$ cat src/rtl/led_tx_pkg.sv
// Shared LED defines: default WS2812-style timing at 50 MHz, pixel width and the wire-order helper.
// Optional build macro LED_TX_GRB_EN selects {G,R,B} wire order instead of i_data as given.
package led_tx_pkg;

  localparam int LED_T0H     = 20;
  localparam int LED_T1H     = 40;
  localparam int LED_TBIT    = 63;
  localparam int LED_TRET    = 2600;
  localparam int LED_PIXEL_W = 24;
  localparam int LED_CNT_W   = 16;

  typedef enum logic [1:0] {
    ST_IDLE = 2'd0,
    ST_HIGH = 2'd1,
    ST_LOW  = 2'd2,
    ST_RET  = 2'd3
  } led_state_e;

  function automatic logic [LED_PIXEL_W-1:0] wire_order(input logic [LED_PIXEL_W-1:0] pixel);
`ifdef LED_TX_GRB_EN
    return {pixel[15:8], pixel[23:16], pixel[7:0]};
`else
    return pixel;
`endif
  endfunction

endpackage

$ cat src/rtl/led_tx_if.sv
// Pixel handshake bundle between a pixel source (master) and led_tx (slave).
interface led_tx_if;
  import led_tx_pkg::*;

  logic [LED_PIXEL_W-1:0] i_data;
  logic                   i_last;
  logic                   i_valid;
  logic                   o_ready;

  modport master (output i_data, output i_last, output i_valid, input o_ready);
  modport slave  (input i_data, input i_last, input i_valid, output o_ready);

endinterface

$ cat src/rtl/led_bit_timer.sv
// One-bit waveform timer: after a start pulse it spends T1H/T0H cycles high, then the rest of
// TBIT low, and strobes bit_done on the last cycle of the period.
module led_bit_timer
  import led_tx_pkg::*;
#(
  parameter int T0H  = LED_T0H,
  parameter int T1H  = LED_T1H,
  parameter int TBIT = LED_TBIT
) (
  input  logic clk,
  input  logic rst,
  input  logic start,
  input  logic bit_val,
  output logic high,
  output logic bit_done
);

  localparam logic [LED_CNT_W-1:0] HIGH0    = LED_CNT_W'(T0H);
  localparam logic [LED_CNT_W-1:0] HIGH1    = LED_CNT_W'(T1H);
  localparam logic [LED_CNT_W-1:0] LAST_CYC = LED_CNT_W'(TBIT - 1);

  logic [LED_CNT_W-1:0] cnt_r;
  logic                 active_r;
  logic                 bit_r;
  logic [LED_CNT_W-1:0] high_len_s;

  assign high_len_s = bit_r ? HIGH1 : HIGH0;
  assign high       = active_r && (cnt_r < high_len_s);
  assign bit_done   = active_r && (cnt_r == LAST_CYC);

  // Period counter; a start on the bit_done cycle chains the next bit with no gap.
  always_ff @(posedge clk) begin
    if (rst) begin
      cnt_r    <= '0;
      active_r <= 1'b0;
      bit_r    <= 1'b0;
    end else if (start) begin
      cnt_r    <= '0;
      active_r <= 1'b1;
      bit_r    <= bit_val;
    end else if (bit_done) begin
      cnt_r    <= '0;
      active_r <= 1'b0;
      bit_r    <= bit_r;
    end else if (active_r) begin
      cnt_r    <= cnt_r + LED_CNT_W'(1);
      active_r <= 1'b1;
      bit_r    <= bit_r;
    end else begin
      cnt_r    <= cnt_r;
      active_r <= 1'b0;
      bit_r    <= bit_r;
    end
  end

endmodule

$ cat src/rtl/led_tx.sv
// Single-wire addressable-LED transmitter: holding + shift register, IDLE/HIGH/LOW/RET sequencer.
// Build macro LED_TX_GRB_EN (see led_tx_pkg) reorders pixels to {G,R,B} on the wire.
module led_tx
  import led_tx_pkg::*;
#(
  parameter int T0H  = LED_T0H,
  parameter int T1H  = LED_T1H,
  parameter int TBIT = LED_TBIT,
  parameter int TRET = LED_TRET
) (
  input  logic    i_clk,
  input  logic    i_rst,
  led_tx_if.slave px,
  output logic    o_serial,
  output logic    o_busy,
  output logic    o_frame_done
);

  localparam logic [LED_CNT_W-1:0] RET_END  = LED_CNT_W'(TRET - 1);
  localparam logic [4:0]           LAST_BIT = 5'(LED_PIXEL_W - 1);

  if ((T0H >= T1H) || (T1H >= TBIT) || (TRET < TBIT)) begin : g_bad_timing
    $error("led_tx: timing must satisfy T0H < T1H < TBIT <= TRET");
  end

  led_state_e             state_r;
  logic [LED_PIXEL_W-1:0] hold_data_r;
  logic                   hold_last_r;
  logic                   hold_full_r;
  logic [LED_PIXEL_W-1:0] shift_r;
  logic                   shift_last_r;
  logic [4:0]             bit_cnt_r;
  logic [LED_CNT_W-1:0]   ret_cnt_r;
  logic                   ready_r;
  logic                   serial_r;
  logic                   frame_done_r;

  logic                   accept_s;
  logic                   load_s;
  logic                   start_s;
  logic                   start_bit_s;
  logic                   tmr_high_s;
  logic                   tmr_done_s;
  logic [LED_PIXEL_W-1:0] hold_wire_s;

  assign hold_wire_s  = wire_order(hold_data_r);
  assign accept_s     = px.i_valid && ready_r;
  assign px.o_ready   = ready_r;
  assign o_serial     = serial_r;
  assign o_frame_done = frame_done_r;
  assign o_busy       = (state_r != ST_IDLE) || hold_full_r;

  led_bit_timer #(
    .T0H  (T0H),
    .T1H  (T1H),
    .TBIT (TBIT)
  ) u_timer (
    .clk      (i_clk),
    .rst      (i_rst),
    .start    (start_s),
    .bit_val  (start_bit_s),
    .high     (tmr_high_s),
    .bit_done (tmr_done_s)
  );

  // Decide when the timer starts a bit and whether that bit comes from a freshly loaded pixel.
  always_comb begin
    load_s  = 1'b0;
    start_s = 1'b0;
    case (state_r)
      ST_IDLE: begin
        if (hold_full_r) begin
          load_s  = 1'b1;
          start_s = 1'b1;
        end else begin
          load_s  = 1'b0;
          start_s = 1'b0;
        end
      end
      ST_HIGH, ST_LOW: begin
        if (tmr_done_s && (bit_cnt_r != LAST_BIT)) begin
          load_s  = 1'b0;
          start_s = 1'b1;
        end else if (tmr_done_s && hold_full_r) begin
          load_s  = 1'b1;
          start_s = 1'b1;
        end else begin
          load_s  = 1'b0;
          start_s = 1'b0;
        end
      end
      ST_RET: begin
        if ((ret_cnt_r == RET_END) && hold_full_r) begin
          load_s  = 1'b1;
          start_s = 1'b1;
        end else begin
          load_s  = 1'b0;
          start_s = 1'b0;
        end
      end
      default: begin
        load_s  = 1'b0;
        start_s = 1'b0;
      end
    endcase
    start_bit_s = load_s ? hold_wire_s[LED_PIXEL_W-1] : shift_r[LED_PIXEL_W-2];
  end

  // Sequencer, storage and registered outputs. Serial follows the timer phase one cycle late.
  always_ff @(posedge i_clk) begin
    if (i_rst) begin
      state_r      <= ST_IDLE;
      hold_data_r  <= '0;
      hold_last_r  <= 1'b0;
      hold_full_r  <= 1'b0;
      shift_r      <= '0;
      shift_last_r <= 1'b0;
      bit_cnt_r    <= 5'd0;
      ret_cnt_r    <= '0;
      ready_r      <= 1'b0;
      serial_r     <= 1'b0;
      frame_done_r <= 1'b0;
    end else begin
      serial_r     <= tmr_high_s;
      frame_done_r <= 1'b0;
      ready_r      <= !(accept_s || (hold_full_r && !load_s));

      if (accept_s) begin
        hold_data_r <= px.i_data;
        hold_last_r <= px.i_last;
        hold_full_r <= 1'b1;
      end else if (load_s) begin
        hold_full_r <= 1'b0;
      end

      if (load_s) begin
        shift_r      <= hold_wire_s;
        shift_last_r <= hold_last_r;
        bit_cnt_r    <= 5'd0;
      end else if (start_s) begin
        shift_r   <= {shift_r[LED_PIXEL_W-2:0], 1'b0};
        bit_cnt_r <= bit_cnt_r + 5'd1;
      end

      case (state_r)
        ST_IDLE: begin
          if (load_s) begin
            state_r <= ST_HIGH;
          end
        end
        ST_HIGH, ST_LOW: begin
          if (tmr_done_s) begin
            if (start_s) begin
              state_r <= ST_HIGH;
            end else if (shift_last_r) begin
              state_r   <= ST_RET;
              ret_cnt_r <= '0;
            end else begin
              state_r <= ST_IDLE;
            end
          end else begin
            state_r <= tmr_high_s ? ST_HIGH : ST_LOW;
          end
        end
        ST_RET: begin
          if (ret_cnt_r == RET_END) begin
            frame_done_r <= 1'b1;
            ret_cnt_r    <= '0;
            state_r      <= load_s ? ST_HIGH : ST_IDLE;
          end else begin
            ret_cnt_r <= ret_cnt_r + LED_CNT_W'(1);
          end
        end
        default: state_r <= ST_IDLE;
      endcase
    end
  end

endmodule

$ cat src/flat_wrapper.sv
// flat-port wrapper written by rule: the top's interface ports become plain ports
module led_tx_flat import led_tx_pkg::*;
#(
  parameter int T0H  = LED_T0H,
  parameter int T1H  = LED_T1H,
  parameter int TBIT = LED_TBIT,
  parameter int TRET = LED_TRET
)
  (i_clk, i_rst, o_serial, o_busy, o_frame_done, px_i_data, px_i_last, px_i_valid, px_o_ready);
  led_tx_if px_i ();
  input  logic i_clk;
  input  logic i_rst;
  output logic o_serial;
  output logic o_busy;
  output logic o_frame_done;
  input wire logic [$bits(px_i.i_data)-1:0] px_i_data;
  input wire logic [$bits(px_i.i_last)-1:0] px_i_last;
  input wire logic [$bits(px_i.i_valid)-1:0] px_i_valid;
  output wire logic [$bits(px_i.o_ready)-1:0] px_o_ready;
  assign px_i.i_data = px_i_data;
  assign px_i.i_last = px_i_last;
  assign px_i.i_valid = px_i_valid;
  assign px_o_ready = px_i.o_ready;
  led_tx #(.T0H(T0H), .T1H(T1H), .TBIT(TBIT), .TRET(TRET)) u_core (.i_clk(i_clk), .i_rst(i_rst), .px(px_i), .o_serial(o_serial), .o_busy(o_busy), .o_frame_done(o_frame_done));
endmodule
$ cat config.mk
export PLATFORM = ihp-sg13g2
export DESIGN_NAME = led_tx_flat
export DESIGN_NICKNAME = d
export VERILOG_FILES = /design/src/rtl/led_tx_pkg.sv /design/src/rtl/led_tx_if.sv /design/src/rtl/led_bit_timer.sv /design/src/rtl/led_tx.sv /design/src/flat_wrapper.sv
export SDC_FILE = /design/constraint.sdc
export NUM_CORES = 1
export LEC_CHECK = 0
export ABC_CLOCK_PERIOD_IN_PS = 1900
export BUFFER_PORTS_ARGS = -buffer_cell sg13g2_buf_2
export CORE_AREA = 24 24 158 161
export DETAILED_ROUTE_END_ITERATION = 8
export DIE_AREA = 0 0 182 185
export PLACE_DENSITY_LB_ADDON = 0.12
export SLEW_MARGIN = 5
export SYNTH_ARGS = -nofsm -noshare
export SYNTH_HDL_FRONTEND = slang
export SYNTH_SLANG_ARGS = --single-unit
export TNS_END_PERCENT = 5
$ cat constraint.sdc
create_clock -name i_clk -period 1.9 [get_ports i_clk]
set_input_delay 0.19 -clock i_clk [delete_from_list [all_inputs] [get_ports i_clk]]
set_output_delay 0.19 -clock i_clk [all_outputs]
set_load 0.03 [all_outputs]
==> qor.yml, run 1 <==
status: "complete, but fails checks"
violations: "max-fanout violations"
cap_violations: 0
slew_violations: 0
syn_inst: 550
drive_gt1_share_pct: 8.31
drt-initial-drc-count: 146
synth_cell_types: 33
grt_max_degree: 17
tap_cells: 0
pwr-share-clk_pct: 24.2
die_w_um: 182
syn2layout_area_growth_pct: 14.7
die_h_um: 185
antenna_cells: 0
initial_core_util_pct: 50.6
cp_max_fo: 7
wl_mm: 14.4
grt_use_total_pct: 6.01
overflow: 0
relSlewSlack_pct: 82.1
skew_ns: 0.00911
yosys.area.top_type_share_pct: 51.3
worstPathBufferInverterCount: 1
grt_pass1_vias: 4072
antenna_found_initial: 0
via_per_inst: 5.66
leakagePower_uw: 0.503
ir_drop_mv: 11.2
fp-row-count: 35
synthTopCellsByArea: "dfrbpq_1, a21oi_1, nand2_1"
criticalPathCategory: "reg -> reg"
grt_pass1_wl_mm: 24.0
ant_nets: 0
portBuffers: 31
dpl.cell_count: 671
critPathLaunchType: "flip-flop"
crit_chain: "nor4_2 > and4_1 > nand4_1 > a22oi_1 > buf_1 > nand4_1 > mux2_1"
fmax_ghz: 0.598
place_area_mm2: 0.00976
cpLargestDelayFamily: "simple AND/OR/NAND/NOR gates"
metal3_length_mm: 6.25
hold_viol: 0
worstMarginPinSlew_ns: 0.448
nets: 726
clkTransAtPathRegs_ns: 0.04
p_sw_share_pct: 19.8
seq_area_frac_synth_pct: 51.3
crit_path_max_incr_delay_ns: 0.26
clock-root-buffer: "buf_4"
fin_area_mm2: 0.0103
drc: 0
synth-seq-cells: 94
required_ns: 2.12
avgSynthCellArea_um2: 16.3
finalSetupViolCount: 0
finalCriticalPeriod_ns: 1.67
cts_tree: "built"
end_kind: "flip-flop"
place.gp.congestion: 0.476
numClockSinks: 94
htreeDepth: 4
die_area_mm2: 0.0337
hold_class: "in -> reg"
netlist_area_mm2: 0.00897
wl_metal2_mm: 7.71
rsz0062_at_grt: "no"
power_switching_uw: 914
post-route-util_pct: 58.1
drv_fanout: 1
io-pin-count: 32
power.density_mw_per_mm2: 449
slowest_stage: "nor4_2"
via_count: 3948
ys.warnings.count: 1
final_cell_mix: "dfrbpq_1, tiehi, nand2_1, a21oi_1"
intPower_uw: 3710
p_seq_share_pct: 63.0
fin_crit_sh_pct: 88.0
clock_path_buffers: 2
cp_common_cell: "nand4_1"
cts_made_buffers: 17
dp_hpwl_mm: 11.0
synth_area_leader_cell: "dfrbpq_1"
avgRoutedWirePerCell_um: 20.6
p_comb_share_pct: 12.8
insertion_delay_ns: 0.34
drtPass1Iterations: 4
coreArea_mm2: 0.0177
cp.arrival_ns: 1.89
fin_cells: 698
setup_tns_ns: 0
wl_metal4_um: 441
Yosys cell counts, drive strengths merged:
cell type  instances
mux2              10
and3               5
nor3              35
nor4              11
nand2b             5
buf               44
o21ai             39
and2              24
a21o               3
nor2b             27
a22oi              3
xor2               8
nand2             69
inv               12
nand3             16
nand4             12
tiehi              1
and4               7
nor2              39
dfrbpq            94
xnor2             12
or3                3
or2                4
a221oi             3
a21oi             62
nand3b             2
final timing paths:
check | cells past startpoint | start | slack [ns] | to
setup / recovery | 7 | u_core.u_timer.cnt_r[8] | 0.23 | u_core.ret_cnt_r[14]
hold / removal | 3 | px_i_data[18] | 0.02 | u_core.hold_data_r[18]
setup reg to reg | 7 | u_core.u_timer.cnt_r[8] | 0.23 | u_core.ret_cnt_r[14]
hold reg to reg | 2 | u_core.shift_r[17] | 0.30 | u_core.shift_r[17]
cells by family after synthesis:
family                    share of synthesized area, %
buffers and inverters                             5.95
other                                           0.0809
AOI/OAI and AO/OA                                 11.5
DFF                                               51.3
and+or+nand+nor                                   25.9
muxes                                             2.02
xor gates and xnor gates                          3.24
stage by stage:
step                      worst slack [ns]  power (uW)  hold WS, ns
after floorplan                      0.538        3440        0.270
after global placement               0.333        3510        0.283
after detailed placement             0.257        3520        0.285
after CTS                            0.208        4650      0.00554
after global routing                0.0653        4830      0.00217
final                                0.229        4620       0.0240
power by group through the flow:
stage | combinational [uW] | sequential, uW | clock, uW
after global placement | 573 | 2940 | 0
after CTS | 583 | 2910 | 1160
after global routing | 673 | 2920 | 1230
after floorplan | 534 | 2910 | 0
after detailed placement | 579 | 2940 | 0
final | 592 | 2910 | 1120
final cells by class:
| class | instances | area [um^2] |
|---|---|---|
| fillers | 980 | 7420 |
| flip-flops and latches | 94 | 4600 |
| multi-input cells | 399 | 3830 |
| repair buffers | 80 | 713 |
| tie cells | 94 | 682 |
| clock buffers | 17 | 392 |
| inverters | 12 | 65.3 |
| clock inverters | 2 | 10.9 |
repair_timing:
| item | in CTS | in global routing |
|---|---|---|
| hold endpoints to repair | 0 | 8 |
| gates resized for setup | 0 | 0 |
| hold buffers | 0 | 8 |
| setup buffers | 0 | 0 |
flip-flops by register name, indices dropped and copies added, names as in the netlist:
name                     count
u_core.o_frame_done          1
u_core.hold_last_r           1
u_core.bit_cnt_r             5
u_core.shift_last_r          1
u_core.u_timer.active_r      1
u_core.shift_r              23
u_core.u_timer.bit_r         1
u_core.ret_cnt_r            16
u_core.px.o_ready            1
u_core.o_serial              1
u_core.state_r               2
u_core.hold_data_r          24
u_core.u_timer.cnt_r        16
u_core.hold_full_r           1
per-layer routing:
layer / track usage, % / part of all wire [%]
Metal2: 15.3 / 54
Metal3: 9.45 / 43
Metal4: 0 / 3.1
Metal5: 0 / 0
worst min-delay path, stage by stage:
cell,delay [ns]
buf_2,0.06
nand2_1,0.03
a21oi_1,0.05
Power figures use the tool's default switching activity.
==> run 2: changes to the inputs <==
Settings changed: ABC_CLOCK_PERIOD_IN_PS 1900 to 2100, GPL_TIMING_DRIVEN set to 0.
Clock period 1.9 ns to 2.1 ns, I/O delays scaled along.
==> qor.yml, run 2 (same netlist as run 1, synthesis figures left out) <==
required_ns: 2.30  # was 2.12 ns
cts_made_buffers: 17  # unchanged
dp_hpwl_mm: 11.9  # was 11.0 mm
avgRoutedWirePerCell_um: 21.4  # was 20.6 um
power.density_mw_per_mm2: 409  # was 449 mW/mm^2
largest_register_ffs: 24  # unchanged
grt_max_degree: 17  # unchanged
clkTransAtPathRegs_ns: 0.04  # about the same
cp.arrival_ns: 1.98  # was 1.89 ns
r2r_end: "u_core.shift_r[13]"  # was u_core.ret_cnt_r[14]
end_kind: "flip-flop"  # unchanged
cap_violations: 0  # unchanged
reg.largest.list: "u_core.hold_data_r: 24 flops, u_core.shift_r: 23 flops"  # unchanged
io-pin-count: 32  # unchanged
grt_use_total_pct: 6.40  # was 6.01%
cts_resized: 0  # unchanged
place.gp.congestion: 0.478  # was 0.476
pwr-share-clk_pct: 23.6  # was 24.2%
die_area_mm2: 0.0337  # unchanged
antenna_cells: 0  # unchanged
p_seq_share_pct: 60.8  # was 63.0%
die_h_um: 185  # unchanged
leakagePower_uw: 0.488  # was 0.503 uW
r2r-start: "u_core.u_timer.cnt_r[7]"  # was u_core.u_timer.cnt_r[8]
r2r_setup_slack_ns: 0.32  # was 0.23 ns
setup_tns_ns: 0  # unchanged
cts_tree: "built"  # unchanged
drt-initial-drc-count: 195  # was 146
tap_cells: 0  # unchanged
rsz0062_at_grt: "no"  # unchanged
via_count: 4035  # was 3,948
fp-row-count: 35  # unchanged
drv_fanout: 1  # unchanged
numClockSinks: 94  # unchanged
min_path_cells: 3  # unchanged
hp-start: "px_i_data[13]"  # was px_i_data[18]
htreeDepth: 4  # unchanged
fin_ws_ns: 0.319  # was 0.229 ns
fmax_ghz: 0.561  # was 0.598 GHz
status: "complete, but fails checks"  # unchanged
wl_mm: 15.3  # was 14.4 mm
grt_pass1_vias: 4173  # was 4,072
skew_ns: 0.00980  # was 0.00911 ns
r2r_cells: 11  # was 7
coreArea_mm2: 0.0177  # unchanged
nets: 745  # was 726
min_to: "u_core.hold_data_r[13]"  # was u_core.hold_data_r[18]
hold_viol: 0  # unchanged
final_cell_mix: "dfrbpq_1, tiehi, nand2_1, a21oi_1, buf_1"  # was dfrbpq_1, tiehi, nand2_1, a21oi_1
clock-root-buffer: "buf_4"  # unchanged
die_w_um: 182  # unchanged
finalCriticalPeriod_ns: 1.78  # was 1.67 ns
p_comb_share_pct: 15.5  # was 12.8%
drtPass1Iterations: 4  # unchanged
violations: "max-fanout violations"  # unchanged
dpl.cell_count: 697  # was 671
insertion_delay_ns: 0.34  # about the same
criticalPathCategory: "reg -> reg"  # unchanged
hold_class: "in -> reg"  # unchanged
clock_path_buffers: 2  # unchanged
ant_nets: 0  # unchanged
finalSetupViolCount: 0  # unchanged
power_switching_uw: 867  # was 914 uW
portBuffers: 30  # was 31
ir_drop_mv: 8.74  # was 11.2 mV
p_sw_share_pct: 20.2  # was 19.8%
relSlewSlack_pct: 81.7  # was 82.1%
top_register: "u_core.hold_data_r"  # unchanged
worstMarginPinSlew_ns: 0.458  # was 0.448 ns
drc: 0  # unchanged
post-place-ws_ns: 0.355  # was 0.257 ns
fin_crit_sh_pct: 84.8  # was 88.0%
syn2layout_area_growth_pct: 17.2  # was 14.7%
critPathLaunchType: "flip-flop"  # unchanged
drive_gt1_share_pct: 10.0  # was 8.31%
grt_pass1_wl_mm: 25.3  # was 24.0 mm
slew_violations: 0  # unchanged
initial_core_util_pct: 50.6  # unchanged
cp_max_fo: 8  # was 7
intPower_uw: 3430  # was 3710 uW
fin_cells: 717  # was 698
via_per_inst: 5.63  # was 5.66
overflow: 0  # unchanged
antenna_found_initial: 0  # unchanged
run 2: cell types whose count changed in the layout (fill, tap and decap cells not counted), sizes merged:
cell / change
dlygate4sd3: -7
buf: +26
run 2: worst max path at each step:
| stage | slack, ns | endpoint | startpoint | cells after the start |
|---|---|---|---|---|
| final | 0.32 | u_core.shift_r[13] | u_core.u_timer.cnt_r[7] | 11 |
| after global placement | 0.56 | u_core.shift_r[9] | u_core.u_timer.cnt_r[7] | 10 |
| after CTS | 0.33 | u_core.shift_r[13] | u_core.u_timer.cnt_r[7] | 11 |
| after detailed placement | 0.36 | u_core.shift_r[13] | u_core.u_timer.cnt_r[7] | 11 |
| after floorplan | 0.74 | u_core.ret_cnt_r[14] | u_core.u_timer.cnt_r[7] | 8 |
| after global routing | 0.11 | u_core.shift_r[14] | u_core.u_timer.cnt_r[4] | 10 |
run 2: per-layer routing:
metal / vias up / GRT usage (%) / routed length [um]
Metal4: 0 / 0 / 198
Metal2: 1801 / 16.6 / 8610
Metal5: - / 0 / 0
Metal3: 44 / 9.85 / 6520
Metal1: 2190 / - / -
run 2: power groups by stage:
stage | sequential [uW] | clock, uW | combinational [uW]
after floorplan | 2630 | 0 | 483
after global placement | 2640 | 0 | 618
after detailed placement | 2640 | 0 | 658
after CTS | 2620 | 1050 | 663
after global routing | 2620 | 1110 | 739
final | 2620 | 1020 | 668
run 2: through the flow:
stage	hold slack, ns	util [%]	total power (uW)	area [um^2]
after detailed placement	0.286	57.0	3300	10100
after floorplan	0.270	-	3120	9650
after global placement	0.281	56.0	3260	9920
after CTS	0.0244	59.2	4330	10500
final	0.0434	59.3	4300	10500
after global routing	0.00637	59.3	4470	10500
run 2: final cells by class:
class	count	area, um^2
fill	986	7200
multi-input combinational	399	3830
tie	94	682
buffer	44	468
timing repair buffer	55	463
inverter	12	65.3
clock buffer	17	392
clock inverter	2	10.9
sequential	94	4600
run 2: worst max-delay path, cell delays in order (launching register included):
cell      delay [ns]
dfrbpq_1        0.17
buf_4           0.08
nor4_2          0.19
nand4_1         0.14
buf_2           0.12
nor3_2          0.19
or3_1           0.13
buf_4           0.13
buf_8           0.09
buf_1           0.16
a21oi_1         0.10
nor3_1          0.13
run 2: repair_timing:
action | in CTS | in global routing
endpoints found under the hold margin | 0 | 1
setup buffers | 0 | 0
hold buffers | 0 | 1
==> run 3: changes to the inputs <==
Settings changed: ABC_CLOCK_PERIOD_IN_PS 2100 to 1500.
Clock period 2.1 ns to 1.5 ns, I/O delays scaled along.
==> qor.yml, run 3 (same netlist as run 1, synthesis figures left out) <==
finalSetupViolCount: 26  # was 0
finalCriticalPeriod_ns: 1.57  # was 1.78 ns
initial_core_util_pct: 50.6  # unchanged
cts_tree: "built"  # unchanged
io-pin-count: 32  # unchanged
drt-initial-drc-count: 211  # was 195
skew_ns: 0.0106  # was 0.00980 ns
portBuffers: 30  # unchanged
largest_register_ffs: 24  # unchanged
ir_drop_mv: 12.0  # was 8.74 mV
reg.largest.list: "u_core.hold_data_r: 24 flops, u_core.shift_r: 23 flops"  # unchanged
cp_common_cell: "buf_2"  # was buf_4
r2r_cells: 11  # unchanged
layout_commonest_cell: "tiehi"
cp_max_fo: 7  # was 8
via_count: 4402  # was 4,035
drive_gt1_share_pct: 17.7  # was 10.0%
worstMarginPinSlew_ns: 0.350  # was 0.458 ns
hold_viol: 0  # unchanged
overflow: 0  # unchanged
grt_pass1_vias: 4357  # was 4,173
status: "complete, but fails checks"  # unchanged
drv_fanout: 1  # unchanged
coreArea_mm2: 0.0177  # unchanged
relSlewSlack_pct: 86.0  # was 81.7%
r2r_setup_slack_ns: -0.07  # was 0.32 ns
wl_metal4_um: 415  # was 198 um
ant_nets: 0  # unchanged
min_path_cells: 4  # was 3
antenna_cells: 0  # unchanged
die_h_um: 185  # unchanged
die_area_mm2: 0.0337  # unchanged
hold_class: "in -> reg"  # unchanged
dp_hpwl_mm: 11.9  # unchanged
cts_made_buffers: 17  # unchanged
fin_cells: 776  # was 717
power.density_mw_per_mm2: 546  # was 409 mW/mm^2
avgRoutedWirePerCell_um: 21.9  # was 21.4 um
htreeDepth: 4  # unchanged
required_ns: 1.72  # was 2.30 ns
post-place-ws_ns: -0.245  # was 0.355 ns
wl_mm: 17.0  # was 15.3 mm
drtPass1Iterations: 4  # unchanged
criticalPathCategory: "reg -> reg"  # unchanged
insertion_delay_ns: 0.34  # about the same
critPathLaunchType: "flip-flop"  # unchanged
clkTransAtPathRegs_ns: 0.04  # about the same
fmax_ghz: 0.638  # was 0.561 GHz
clock-root-buffer: "buf_4"  # unchanged
worstPathBufferInverterCount: 5  # unchanged
min_to: "u_core.shift_r[3]"  # was u_core.hold_data_r[13]
slew_violations: 0  # unchanged
numClockSinks: 94  # unchanged
fin_ws_ns: -0.0669  # was 0.319 ns
clock_path_buffers: 2  # unchanged
crit_chain: "buf_8 > nor4_2 > buf_2 > nand4_1 > buf_2 > nor3_2 > buf_2 > buf_1 > nor3_2 > or3_1 > a21oi_1"  # was buf_4 > nor4_2 > nand4_1 > buf_2 > nor3_2 > or3_1 > buf_4 > buf_8 > buf_1 > a21oi_1 > nor3_1
cap_violations: 0  # unchanged
tap_cells: 0  # unchanged
die_w_um: 182  # unchanged
fillCellCount: 900  # was 986
wl_metal2_mm: 9.73  # was 8.61 mm
hp-start: "i_rst"  # was px_i_data[13]
metal3_length_mm: 6.81  # was 6.52 mm
end_kind: "flip-flop"  # unchanged
drc: 0  # unchanged
grt_pass1_wl_mm: 27.1  # was 25.3 mm
grt_use_total_pct: 6.86  # was 6.40%
r2r_end: "u_core.bit_cnt_r[1]"  # was u_core.shift_r[13]
nets: 804  # was 745
violations: "max-fanout violations, negative setup slack"  # was max-fanout violations
fin_crit_sh_pct: 104  # was 84.8%
fp-row-count: 35  # unchanged
grt_max_degree: 17  # unchanged
power.total_uw: 6390  # was 4300 uW
final_cell_mix: "tiehi, dfrbpq_1, nand2_1, buf_1, a21oi_1"  # was dfrbpq_1, tiehi, nand2_1, a21oi_1, buf_1
rsz0062_at_grt: "yes"  # was no
antenna_found_initial: 0  # unchanged
syn2layout_area_growth_pct: 30.5  # was 17.2%
via_per_inst: 5.67  # was 5.63
place.gp.congestion: 0.478  # unchanged
top_register: "u_core.hold_data_r"  # unchanged
crit_path_max_incr_delay_ns: 0.18  # was 0.19 ns
slowest_stage: "dfrbpq_1"  # was nor4_2
cpLargestDelayFamily: "simple AND/OR/NAND/NOR gates"  # unchanged
leakagePower_uw: 0.442  # was 0.488 uW
cp.arrival_ns: 1.78  # was 1.98 ns
r2r-start: "u_core.u_timer.cnt_r[7]"  # unchanged
dpl.cell_count: 697  # unchanged
run 3: cell type report:
class,instances,area (um^2),area share [%]
inverter,12,65.3,0.558
sequential,94,4610,39.4
tie,94,682,5.83
clock inverter,2,10.9,0.0930
multi-input combinational,399,4040,34.5
timing repair buffer,116,1380,11.8
buffer,42,528,4.51
clock buffer,17,392,3.35
run 3: repair_timing:
action / 4_1_cts / 5_1_grt
pin swaps: 24 / 24
hold endpoints to repair: 25 / 0
setup buffers: 26 / 13
resized for setup: 58 / 35
setup endpoints to repair: 52 / 58
hold buffers: 25 / 0
run 3: worst max-delay path by stage:
stage | startpoint | to | slack [ns] | cells after the start
CTS | u_core.u_timer.cnt_r[3] | u_core.ret_cnt_r[10] | -0.04 | 12
finish | u_core.u_timer.cnt_r[7] | u_core.bit_cnt_r[1] | -0.07 | 11
floorplan | u_core.u_timer.cnt_r[7] | u_core.ret_cnt_r[14] | 0.14 | 8
global placement | u_core.u_timer.cnt_r[7] | u_core.shift_r[9] | -0.04 | 10
detailed placement | u_core.u_timer.cnt_r[7] | u_core.shift_r[13] | -0.24 | 11
global route | u_core.u_timer.cnt_r[7] | u_core.ret_cnt_r[13] | -0.19 | 12
run 3: worst register-to-register path, stage by stage (launching register included):
cell and delay (ns):
dfrbpq_1 0.18, buf_8 0.08, nor4_2 0.16, buf_2 0.12
nand4_1 0.09, buf_2 0.12, nor3_2 0.12, buf_2 0.12
buf_1 0.11, nor3_2 0.09, or3_1 0.17, a21oi_1 0.08
run 3: power by group:
part           total [uW]  switching, uW  internal, uW
sequential           3670           61.3          3610
combinational        1290            643           646
clock                1430            622           809
run 3: per-layer routing:
layer / track usage [%] / share of wire [%] / up-vias
Metal5: 0 / 0.16 / -
Metal4: 0.0405 / 2.4 / 5
Metal3: 9.98 / 40 / 104
Metal1: - / - / 2317
Metal2: 18.5 / 57 / 1976
run 3: stage by stage:
step	instance area (um^2)	TNS, ns	util, %	hold WS [ns]
2_1_floorplan	9650	0	-	0.256
3_3_place_gp	9920	-1.23	56.0	0.281
3_5_place_dp	10100	-8.20	57.0	0.286
4_1_cts	11400	-0.363	64.6	0.119
5_1_grt	11700	-5.87	66.1	0.138
6_report	11700	-0.937	66.1	0.133
